### src/rtl/rr_arbiter_8.sv
// rr_arbiter_8 -- 8-requester round-robin arbiter feeding a 3-to-8 decoder.
//
// grant_idx is the decoder select and grant_en is the decoder enable. The
// decoded grant vector is therefore one-hot while a grant is held, and zero
// otherwise. A grant is held until its owner pulses done or drops its request.
// After that, the highest priority moves to the index just past the last owner.
// There is always one idle cycle between two grants, so the decoded vector
// goes to zero between owners.
//
// Optional feature macro: RR_TIMEOUT_EN. When it is defined, a grant that
// lasts MAX_HOLD cycles without being released is released by force, and
// timeout pulses for one cycle afterwards.
//
// Ports:
//   clk        in   1  clock; all state changes on the rising edge
//   rst        in   1  synchronous, active-high reset
//   req        in   8  request lines; req[i] high = requester i wants the resource
//   done       in   1  release pulse from the current owner (ignored when idle)
//   grant_idx  out  3  index of the current owner (decoder select)
//   grant_en   out  1  grant valid (decoder enable)
//   busy       out  1  arbiter is holding a grant
//   timeout    out  1  one-cycle pulse after a forced release (always 0 without RR_TIMEOUT_EN)
//
// Parameters:
//   RESET_PTR  requester index that has the highest priority after reset
//   MAX_HOLD   grant length limit in cycles, legal range 2..255 (used only with RR_TIMEOUT_EN)

module rr_arbiter_8 #(
  parameter logic [2:0] RESET_PTR = 3'd0,
  parameter int         MAX_HOLD  = 16
) (
  input  logic       clk,
  input  logic       rst,
  input  logic [7:0] req,
  input  logic       done,
  output logic [2:0] grant_idx,
  output logic       grant_en,
  output logic       busy,
  output logic       timeout
);

  if (MAX_HOLD < 2 || MAX_HOLD > 255) begin : g_bad_max_hold
    $error("rr_arbiter_8: MAX_HOLD must be in 2..255");
  end

  typedef enum logic {IDLE, GRANT} state_t;

  state_t     state_reg, state_next;
  logic [2:0] ptr_reg, ptr_next;
  logic [2:0] grant_idx_reg, grant_idx_next;
  logic       grant_en_reg, grant_en_next;
  logic       busy_reg, busy_next;
  logic       timeout_reg, timeout_next;

  // The request vector is rotated so that bit 0 is the line at ptr_reg.
  // A plain lowest-set-bit search over the rotated vector then gives the
  // round-robin order. The 3-bit addition wraps index 7 around to 0.
  logic [7:0] req_rot;
  logic [2:0] offset;
  logic [2:0] winner;
  logic       any_req;

  genvar gi;
  generate
    for (gi = 0; gi < 8; gi++) begin : g_rot
      assign req_rot[gi] = req[ptr_reg + 3'(gi)];
    end
  endgenerate

  always_comb begin
    offset = 3'd0;
    for (int k = 7; k >= 0; k--) begin
      if (req_rot[k]) offset = 3'(k);
    end
  end

  assign any_req = |req;
  assign winner  = ptr_reg + offset;

  // A normal release happens when the owner pulses done or drops its own line.
  logic normal_release;
  logic force_release;
  assign normal_release = done | ~req[grant_idx_reg];

`ifdef RR_TIMEOUT_EN
  // hold_reg is 0 in every idle cycle. It therefore starts at 0 on the
  // first grant cycle and equals k-1 during the k-th grant cycle.
  logic [7:0] hold_reg;

  always_ff @(posedge clk) begin
    if (rst || state_reg == IDLE) hold_reg <= 8'd0;
    else                          hold_reg <= hold_reg + 8'd1;
  end

  assign force_release = (hold_reg == 8'(MAX_HOLD - 1));
`else
  assign force_release = 1'b0;
`endif

  always_comb begin
    state_next     = state_reg;
    ptr_next       = ptr_reg;
    grant_idx_next = grant_idx_reg;
    grant_en_next  = grant_en_reg;
    busy_next      = busy_reg;
    timeout_next   = 1'b0;
    case (state_reg)
      IDLE: begin
        if (any_req) begin
          state_next     = GRANT;
          grant_idx_next = winner;
          grant_en_next  = 1'b1;
          busy_next      = 1'b1;
        end
      end
      GRANT: begin
        if (normal_release || force_release) begin
          state_next    = IDLE;
          grant_en_next = 1'b0;
          busy_next     = 1'b0;
          ptr_next      = grant_idx_reg + 3'd1;
          // If a normal release happens on the same edge, it wins and no
          // timeout is reported.
          timeout_next  = force_release & ~normal_release;
        end
      end
      default: state_next = IDLE;
    endcase
  end

  always_ff @(posedge clk) begin
    if (rst) begin
      state_reg     <= IDLE;
      ptr_reg       <= RESET_PTR;
      grant_idx_reg <= 3'd0;
      grant_en_reg  <= 1'b0;
      busy_reg      <= 1'b0;
      timeout_reg   <= 1'b0;
    end else begin
      state_reg     <= state_next;
      ptr_reg       <= ptr_next;
      grant_idx_reg <= grant_idx_next;
      grant_en_reg  <= grant_en_next;
      busy_reg      <= busy_next;
      timeout_reg   <= timeout_next;
    end
  end

  assign grant_idx = grant_idx_reg;
  assign grant_en  = grant_en_reg;
  assign busy      = busy_reg;
  assign timeout   = timeout_reg;

endmodule

### config.mk
export PLATFORM = ihp-sg13g2
export DESIGN_NAME = rr_arbiter_8
export DESIGN_NICKNAME = d
export VERILOG_FILES = /design/src/rtl/rr_arbiter_8.sv
export SDC_FILE = /design/constraint.sdc
export NUM_CORES = 1
export LEC_CHECK = 0
export BUFFER_PORTS_ARGS = -buffer_cell sg13g2_buf_2
export CAP_MARGIN = 20
export CORE_AREA = 18 18 81 84
export CTS_BUF_LIST = sg13g2_buf_4
export DETAILED_ROUTE_END_ITERATION = 16
export DIE_AREA = 0 0 99 102
export PLACE_DENSITY = 0.76
export SYNTH_ARGS = -nofsm -noshare
export SYNTH_HDL_FRONTEND = slang
export SYNTH_SLANG_ARGS = --single-unit
### constraint.sdc
create_clock -name clk -period 2.9 [get_ports clk]
set_clock_uncertainty 0.15 [all_clocks]
set_input_delay 0.145 -clock clk [delete_from_list [all_inputs] [get_ports clk]]
set_output_delay 0.145 -clock clk [all_outputs]
set_load 0.03 [all_outputs]
### ihp-sg13g2_excerpts/config.mk
# From ihp-sg13g2/config.mk (excerpt)
# The design's config.mk overrides what is set with ?=.
export DONT_USE_CELLS += \
sg13g2_lgcp_1 \
sg13g2_sighold \
sg13g2_slgcp_1 \
sg13g2_dfrbp_2
export MIN_ROUTING_LAYER    ?= Metal2
export MAX_ROUTING_LAYER    ?= Metal5
### ihp-sg13g2_excerpts/tech.lef
# From ihp-sg13g2/lef/sg13g2_tech.lef (excerpt)
LAYER Metal1
  TYPE ROUTING ;
  DIRECTION HORIZONTAL ;
  PITCH 0.42 ;
  WIDTH 0.16 ;
END Metal1
LAYER Metal2
  TYPE ROUTING ;
  DIRECTION VERTICAL ;
  PITCH 0.48 ;
  WIDTH 0.20 ;
END Metal2
LAYER Metal3
  TYPE ROUTING ;
  DIRECTION HORIZONTAL ;
  PITCH 0.42 ;
  WIDTH 0.20 ;
END Metal3
LAYER Metal4
  TYPE ROUTING ;
  DIRECTION VERTICAL ;
  PITCH 0.48 ;
  WIDTH 0.20 ;
END Metal4
LAYER Metal5
  TYPE ROUTING ;
  DIRECTION HORIZONTAL ;
  PITCH 0.42 ;
  WIDTH 0.20 ;
END Metal5
# From ihp-sg13g2/lef/sg13g2_stdcell.lef (excerpt)
SITE CoreSite
  CLASS CORE ;
  SIZE 0.48 BY 3.78 ;
END CoreSite
### ihp-sg13g2_excerpts/setRC.tcl
# From ihp-sg13g2/setRC.tcl (excerpt)
# kohm/um and pF/um, for estimates until the routed wires are extracted.
set_layer_rc -layer Metal2 -resistance 2.53519E-03 -capacitance 1.69121E-04
set_layer_rc -layer Metal3 -resistance 1.54329E-03 -capacitance 1.82832E-04
set_layer_rc -layer Metal4 -resistance 6.31424E-04 -capacitance 1.66454E-04
set_layer_rc -layer Metal5 -resistance 6.84051E-04 -capacitance 8.57431E-05
set_wire_rc -signal -resistance 2.07259E-03 -capacitance 1.73072E-04
set_wire_rc -clock -resistance 2.48603E-03 -capacitance 1.44812E-04
### ihp-sg13g2_excerpts/cells.lib
/* Excerpt of the cell library that the flow read, with its values unchanged. Cells: for some kinds
   of gate, the type with the most instances after synthesis. Some cells of the worst setup path
   after synthesis are included. Some of that path's arcs have their delay table, with only the
   index points near the path's slews and loads. Where several tables fit an arc's edges, the
   slowest sets its delay; tables that set no delay on this path are left out. Other cells,
   attributes and tables are omitted. */
/* ihp-sg13g2/lib/sg13g2_stdcell_typ_1p20V_25C.lib */
library (sg13g2_stdcell_typ_1p20V_25C) {
  delay_model : table_lookup;
  capacitive_load_unit (1,pf);
  leakage_power_unit : "1pW";
  time_unit : "1ns";
  voltage_unit : "1V";
  input_threshold_pct_fall : 50;
  input_threshold_pct_rise : 50;
  nom_temperature : 25;
  nom_voltage : 1.2;
  output_threshold_pct_fall : 50;
  output_threshold_pct_rise : 50;
  slew_lower_threshold_pct_fall : 20;
  slew_lower_threshold_pct_rise : 20;
  slew_upper_threshold_pct_fall : 80;
  slew_upper_threshold_pct_rise : 80;
  operating_conditions (sg13g2_stdcell_typ_1p20V_25C) {
    process : 1;
    temperature : 25;
    voltage : 1.2;
  }
  lu_table_template (TIMING_DELAY_7x7ds1) {
    variable_1 : input_net_transition;
    variable_2 : total_output_net_capacitance;
  }
  cell (sg13g2_buf_4) {
    area : 14.5152;
    pin (X) {
      direction : "output";
      function : "A";
      timing () {
        related_pin : "A";
        timing_sense : positive_unate;
        timing_type : combinational;
        cell_rise (TIMING_DELAY_7x7ds1) {
          index_1 ("0.0186, 0.0966");
          index_2 ("0.001, 0.0936");
          values ( \
            "0.0708627, 0.146472", \
            "0.112562, 0.189354" \
          );
        }
      }
    }
    pin (A) {
      direction : "input";
      capacitance : 0.00370215;
    }
  }
  cell (sg13g2_dfrbpq_1) {
    area : 48.9888;
    pin (Q) {
      direction : "output";
      function : "IQ";
      timing () {
        related_pin : "CLK";
        timing_sense : non_unate;
        timing_type : rising_edge;
        cell_rise (TIMING_DELAY_7x7ds1) {
          index_1 ("0.0186, 0.0966, 0.174");
          index_2 ("0.001, 0.0234, 0.039");
          values ( \
            "0.156312, 0.221556, 0.264872", \
            "0.193883, 0.259702, 0.303134", \
            "0.219552, 0.28525, 0.328671" \
          );
        }
      }
    }
    pin (CLK) {
      direction : "input";
      capacitance : 0.00276968;
    }
    pin (D) {
      direction : "input";
      capacitance : 0.00141962;
    }
    pin (RESET_B) {
      direction : "input";
      capacitance : 0.00508666;
    }
    ff (IQ,IQN) {
      clear : "RESET_B'";
      clocked_on : "CLK";
      next_state : "D";
    }
  }
  cell (sg13g2_mux4_1) {
    area : 38.1024;
    cell_leakage_power : 464.975;
    pin (X) {
      direction : "output";
      function : "(A0*(!S0*!S1))+(A1*(S0*!S1))+(A2*(!S0*S1))+(A3*(S0*S1))";
    }
    pin (A0) {
      direction : "input";
      capacitance : 0.0027824;
    }
    pin (A1) {
      direction : "input";
      capacitance : 0.00275974;
    }
    pin (A2) {
      direction : "input";
      capacitance : 0.00278105;
    }
    pin (A3) {
      direction : "input";
      capacitance : 0.00284281;
    }
    pin (S0) {
      direction : "input";
      capacitance : 0.00824878;
    }
    pin (S1) {
      direction : "input";
      capacitance : 0.00501805;
    }
  }
  cell (sg13g2_nand2_1) {
    area : 7.2576;
    cell_leakage_power : 81.2456;
    pin (Y) {
      direction : "output";
      function : "!(A*B)";
    }
    pin (A) {
      direction : "input";
      capacitance : 0.00288593;
    }
    pin (B) {
      direction : "input";
      capacitance : 0.00297812;
    }
  }
  cell (sg13g2_nor2_1) {
    area : 7.2576;
    cell_leakage_power : 82.9235;
    pin (Y) {
      direction : "output";
      function : "!(A+B)";
    }
    pin (A) {
      direction : "input";
      capacitance : 0.00304068;
    }
    pin (B) {
      direction : "input";
      capacitance : 0.00291906;
    }
  }
  cell (sg13g2_nor2b_1) {
    area : 9.072;
    pin (Y) {
      direction : "output";
      function : "!(A+!B_N)";
      timing () {
        related_pin : "A";
        timing_sense : negative_unate;
        timing_type : combinational;
        cell_fall (TIMING_DELAY_7x7ds1) {
          index_1 ("0.0966, 0.174, 0.3294");
          index_2 ("0.001, 0.0234");
          values ( \
            "0.0430792, 0.119788", \
            "0.0544813, 0.15415", \
            "0.0687593, 0.205549" \
          );
        }
      }
    }
    pin (A) {
      direction : "input";
      capacitance : 0.00292348;
    }
    pin (B_N) {
      direction : "input";
      capacitance : 0.00226593;
    }
  }
  cell (sg13g2_o21ai_1) {
    area : 9.072;
    cell_leakage_power : 126.64;
    pin (Y) {
      direction : "output";
      function : "!((A1+A2)*B1)";
    }
    pin (A1) {
      direction : "input";
      capacitance : 0.00337155;
    }
    pin (A2) {
      direction : "input";
      capacitance : 0.0033406;
    }
    pin (B1) {
      direction : "input";
      capacitance : 0.00320963;
    }
  }
  cell (sg13g2_or4_1) {
    area : 14.5152;
    pin (X) {
      direction : "output";
      function : "(A+B+C+D)";
      timing () {
        related_pin : "D";
        timing_sense : positive_unate;
        timing_type : combinational;
        cell_fall (TIMING_DELAY_7x7ds1) {
          index_1 ("0.0186, 0.0966");
          index_2 ("0.001, 0.0234, 0.039");
          values ( \
            "0.140717, 0.227439, 0.269335", \
            "0.166576, 0.253652, 0.295168" \
          );
        }
      }
    }
    pin (A) {
      direction : "input";
      capacitance : 0.00258785;
    }
    pin (B) {
      direction : "input";
      capacitance : 0.00249715;
    }
    pin (C) {
      direction : "input";
      capacitance : 0.00246439;
    }
    pin (D) {
      direction : "input";
      capacitance : 0.00238229;
    }
  }
  cell (sg13g2_xnor2_1) {
    area : 14.5152;
    pin (Y) {
      direction : "output";
      function : "!(A^B)";
      timing () {
        related_pin : "B";
        timing_sense : positive_unate;
        timing_type : combinational;
        when : "A";
        cell_fall (TIMING_DELAY_7x7ds1) {
          index_1 ("0.0186, 0.0966");
          index_2 ("0.001, 0.0234");
          values ( \
            "0.0719399, 0.16319", \
            "0.103958, 0.197621" \
          );
        }
      }
    }
    pin (A) {
      direction : "input";
      capacitance : 0.00562179;
    }
    pin (B) {
      direction : "input";
      capacitance : 0.00508831;
    }
  }
}
---- Word level (Yosys, flattened, before mapping) ----
Index checks and enable logic that the tools add are counted.
word-level totals
  output and inout port bits .............. 6
  bits of input ports ..................... 11
  bits in registers ....................... 8
  logic and storage cells ................. 63
operators by class
  mux-type cells .......................... 32
  $add $sub $neg .......................... 9
  eq/ne operators ......................... 2
  reductions and logical operators ........ 4
  bitwise logic cells ..................... 3
  order comparisons ....................... 9
operators by type and width
  operator               number
  $lt A3 B4 Y1 const B   9
  $bmux W1 S3            9
  $mux W3                8
  $mux W1                13
  $add A3 B3 Y3 const B  4
  $reduce_or A8 Y1       1
  $add A3 B1 Y3 const B  2
  $add A3 B2 Y3 const B  2
  $reduce_and A2 Y1      3
  $pmux W1 S2            2
  $add A3 B3 Y3          1
  $ne A2 B1 Y1 const B   1
  $ne A2 B2 Y1 const B   1
  $not A1 Y1             2
  $or A1 B1 Y1           1

---- Logic depth before layout (Yosys ltp) ----
  depth in word-level cells ............... 12
  depth in mapped cells ................... 10
  mapped depth without buffers ............ 8

---- Worst setup path before layout ----
No wires, ideal clock.
  path type ............................... register -> register
  start ................................... reg ptr_reg[1]
  end ..................................... reg grant_idx_reg[1], in the netlist grant_idx[1]
  clock period less this slack ............ 1.528 ns
  library setup time ...................... 0.121 ns
  buffers on the path ..................... 2
  path slack .............................. 1.372 ns
  required time ........................... 2.629 ns
  arrival ................................. 1.257 ns
  stages on the path, launching flop included .. 10
  cells stage by stage .................... dfrbpq_1 -> buf_16 -> buf_4 -> mux4_1 -> nand2b_1 -> a221oi_1 -> nor2b_1 -> xnor2_1 -> or4_1 -> nand3_1
on the way
  word-level cells in the longest chain between the ends .. 12
  elaborated cells on any way between the ends .. 32
  those cells by class .................... add/sub: 8; mux: 24
ends and longest elaborated chain
  element                        RTL line  RTL
  start: declaration             49        logic [2:0] ptr_reg, ptr_next;
  start signal: assignment       141       ptr_reg <= ptr_next;
  $add A3 B3 Y3                  66        assign req_rot[gi] = req[ptr_reg + 3'(gi)];
  $bmux W1 S3                    66
  $mux W1 (implied by the code)  66
  $mux W3 (8 in series)          73        if (req_rot[k]) offset = 3'(k);
  $add A3 B3 Y3 *                78        assign winner = ptr_reg + offset;
  end signal: assignment         142       grant_idx_reg <= grant_idx_next;
  end: declaration               50        logic [2:0] grant_idx_reg, grant_idx_next;
Every way passes the cells marked *; elsewhere a longest branch is shown, timed or not. The select of a mux whose other input is x is not followed.
A chain may end at the register's enable or synchronous reset.

---- Final worst setup path ----
  start ................................... reg ptr_reg[2]
  end ..................................... reg grant_idx_reg[1], in the netlist grant_idx[1]
on the way
  word-level cells in the longest chain between the ends .. 12
  elaborated cells on any way between the ends .. 32
  those cells by class .................... add/sub: 8; mux: 24
ends and longest elaborated chain
  element                        RTL line
  $add A3 B3 Y3                  66
  $bmux W1 S3                    66
  $mux W1 (implied by the code)  66
  $mux W3 (7 in series)          73
  $mux W3 *                      73
  $add A3 B3 Y3 *                78
Marks and branches as above.

---- Use of the excerpt's cells after synthesis ----
instances and area
  cell                           number  area (um^2)
  nor2_1                         14      101.6
  mux4_1                         12      457.2
  o21ai_1                        9       81.6
  nand2_1                        9       65.3
  dfrbpq_1                       8       391.9
  nor2b_1                        5       45.4
  xnor2_1                        4       58.1
  buf_4                          1       14.5
  or4_1                          1       14.5
  types not in the excerpt (23)  57      718.4
  all cells                      120     1948.6

---- Slew, load and delay along the worst setup path after synthesis ----
No wires, ideal clock.
launch
  path type ............................... register -> register
  clock arrival at the launching flip-flop .. 0.0000 ns
arc by arc
  cell      arc     transitions  input transition (ns)  fanout  output load (pF)  arc delay (ns)  output arrival (ns)
  dfrbpq_1  CLK->Q  rise->rise   0.0000                 1       0.0173            0.1948          0.1948
  buf_16    A->X    rise->rise   0.0798                 8       0.0536            0.0961          0.2909
  buf_4     A->X    rise->rise   0.0299                 10      0.0430            0.1113          0.4022
  mux4_1    S0->X   rise->fall   0.0593                 3       0.0082            0.2416          0.6438
  nand2b_1  A_N->Y  fall->fall   0.0545                 2       0.0058            0.0982          0.7420
  a221oi_1  A2->Y   fall->rise   0.0548                 1       0.0030            0.1505          0.8925
  nor2b_1   A->Y    rise->fall   0.1076                 2       0.0080            0.0698          0.9623
  xnor2_1   B->Y    fall->fall   0.0484                 2       0.0051            0.1012          1.0635
  or4_1     D->X    fall->fall   0.0537                 1       0.0028            0.1595          1.2230
  nand3_1   A->Y    fall->rise   0.0418                 1       0.0014            0.0339          1.2569
end of the path
  arrival ................................. 1.2569 ns
  required time ........................... 2.6293 ns
  path slack .............................. 1.3724 ns

==> results by group <==
GRT
  • Gr ovfl total: 0
  • Largest net degree at the start of global routing: 9
  • Vias in the first global route: 939
  • Total Routing Usage GR: 5.173%
  • Initial antenna violation count: 0
  • Global-route wire length before repair: 5846 um

Critical path
  • Worst setup SP type: register
  • Worst setup path class: register to register
  • Worst Path Buf+Inv: 1
  • R2r startpoint: ptr_reg[2]
  • Worst Path Arrival: 1.76 ns
  • CP endpoint kind: register
  • Setup crit start: ptr_reg[2]
  • Largest delay share family, worst path: simple AND/OR/NAND/NOR gates
  • Worst path required time: 2.80 ns
  • Max FO, Critical Path: 8
  • Critical-path top delay cell: dfrbpq_1
  • Crit-path cells: buf_1 -> mux4_1 -> mux2_1 -> or2_1 -> a221oi_1 -> nor2b_1 -> xnor2_1 -> or4_1 -> nand3_1
  • Biggest cell delay along the critical path: 0.33 ns

Floorplan
  • Die area: 10100 sq um
  • # Taps: 0
  • Die width: 99 um
  • Die Y: 102 um
  • Initial Utilization: 48.60%
  • FP Rows: 17
  • Placeable Area: 4010 sq um
  • I/O pin cnt: 17

Timing
  • Measured slew at the worst slew-check pin: 0.2517 ns
  • F_max: 0.5363 GHz
  • Final setup violating endpoints: 0
  • Worst rel slew slack: 89.96%
  • RSZ-0062 raised after global routing: false
  • Post-layout min period: 1.865 ns
  • Hold slack: 0.1226 ns
  • Period utilisation layout: 64.30%
  • Slew Limit Fails: 0
  • Final Hold Viols: 0
  • Max-fanout violation count: 0
  • Setup TNS: 0 ns

Routing
  • Initial DRC Count: 58
  • Residual DRC: 0
  • Via density: 6.794
  • Via count: 958
  • Total Routed Length: 3500 um
  • Routed WL per cell: 24.82 um
  • First drt pass iteration count: 4
  • Post-route ant nets: 0

Layout
  • Antenna Diode Count: 0
  • Util after Layout: 50.54%
  • Share of post-route cells with drive strength above 1: 15.60%
  • FILL cells: 238
  • Layout Nets: 154
  • Synth-to-Final Area Change: 4.003%

Power
  • Net Sw Frac: 33.22%
  • PwrDens: 270.2 nW/um^2
  • VDD IR max: 0.001767 V
  • Psw: 182.0 uW
  • Combinational fraction of design power: 50.8%
  • Internal Power: 365.6 uW
  • Sequential share of power: 37.4%
  • Clock Power Share: 11.9%
  • Static leakage: 0.1314 uW

Synthesis
  • Most common flop cell mapped by yosys: dfrbpq_1
  • Yosys warns: 1
  • Synth Register Bits: 8
  • Largest area contributor in the netlist: mux4_1
  • Avg Inst Size Synth: 16.24 sq um
  • Top post-synthesis cells by count: 14 x nor2_1, 12 x mux4_1, 9 x nand2_1, 9 x o21ai_1, 8 x dfrbpq_1
  • Synth Instances: 120
  • Netlist Area Pre-Place: 1949 sq um
  • Count leader, synth: nor2_1
  • Yosys top cell area share: 23.47%
  • Seq/Total Area, Yosys: 20.11%
  • Synth area leaders: mux4_1 23%, dfrbpq_1 20%, buf_16 7.0%
  • Yosys cell types: 32

Min path
  • Hold wc startpoint: rst
  • Worst hold path class: primary input to register

Clock tree
  • Max clock buf depth: 2
  • Total CTS buffers: 3
  • Setup bufs post-CTS: 0
  • Clock sinks: 8
  • H-tree levels: 1
  • Clk slew on worst S/H paths: 0.04 ns
  • Post-CTS resize count: 0
  • CTS Hold Bufs: 0
  • Root buffer cell: buf_4
  • CTS tree: built
  • Worst-Skew Late Latency: 0.17 ns

Job
  • Max-cap violations: 0

Placement
  • IO buf count: 15
  • DP HPWL: 2880 um
  • Placer congestion estimate: 0.4914

Outcome
  • Outcome: complete, no violations
[final timing paths]
path | slack (ns) | cells past startpoint | endpoint
setup / recovery | 1.04 | 9 | grant_idx[1]
hold / removal | 0.12 | 4 | grant_idx[2]
setup reg to reg | 1.04 | 9 | grant_idx[1]
hold reg to reg | 0.20 | 2 | busy
[metrics by stage]
step	area [sq um]	setup slack, ns	instances	total power (uW)
2_1_floorplan	1999	1.372	127	456.2
3_3_place_gp	1983	1.096	138	474.8
3_5_place_dp	1983	1.058	138	482.1
4_1_cts	2027	1.042	141	548.7
5_1_grt	2027	0.9197	141	583.3
6_report	2027	1.035	141	547.7
[logic make-up after synthesis]
kind of cell | count (synthesis) | share of synthesized area (%)
mux | 18 | 29.24
xor+xnor | 5 | 3.725
buf+inv | 13 | 10.80
flops | 8 | 20.11
simple gates | 57 | 26.35
other cells | 2 | 0.7449
compound gates | 17 | 9.026
[layer usage]
metal	up-vias	wire length (um)	track usage, %
Metal3	45	1287	6.689
Metal1	489	-	-
Metal2	424	2026	14.86
Metal5	-	0	0
Metal4	0	186	0
[worst reg2reg max path, delay by kind of cell, from the launching register on]
family | cells | stage delay (ns)
buf+inv | 1 | 0.27
flops | 1 | 0.33
xor+xnor | 1 | 0.11
compound gates | 1 | 0.13
simple gates | 4 | 0.41
mux | 2 | 0.34
[power by group through the flow]
stage / logic, uW / clock network, uW / registers [uW]
floorplan: 252 / 0 / 204
global placement: 270 / 0 / 205
detailed placement: 276 / 0 / 206
CTS: 277 / 67.4 / 205
global route: 303 / 72.7 / 208
finish: 278 / 65.1 / 205
[cell type report]
cell class	instances	area [sq um]	area share [%]
repair buffers	20	172.4	8.505
flip-flops and latches	8	391.9	19.34
clock buffers	3	43.55	2.149
inverters	4	21.77	1.074
multi-input cells	97	1332	65.71
tie cells	9	65.32	3.223
[cells in the final DEF (no fill, tap or decap), types with 2 or more instances in the layout]
master / count
tiehi: 8
nor4_1: 3
nand3_1: 5
a221oi_1: 2
mux4_1: 12
mux2_1: 4
o21ai_1: 9
a21oi_1: 2
buf_2: 15
nand2_1: 9
and2_1: 3
inv_1: 4
a22oi_1: 3
nor2b_1: 5
nor3_1: 2
nand2b_1: 5
or2_1: 3
dfrbpq_1: 8
nand3b_1: 4
buf_1: 5
nor2_1: 14
buf_4: 3
xnor2_1: 4
mux2_2: 2
No activity file was read; power rests on OpenSTA's default activity.
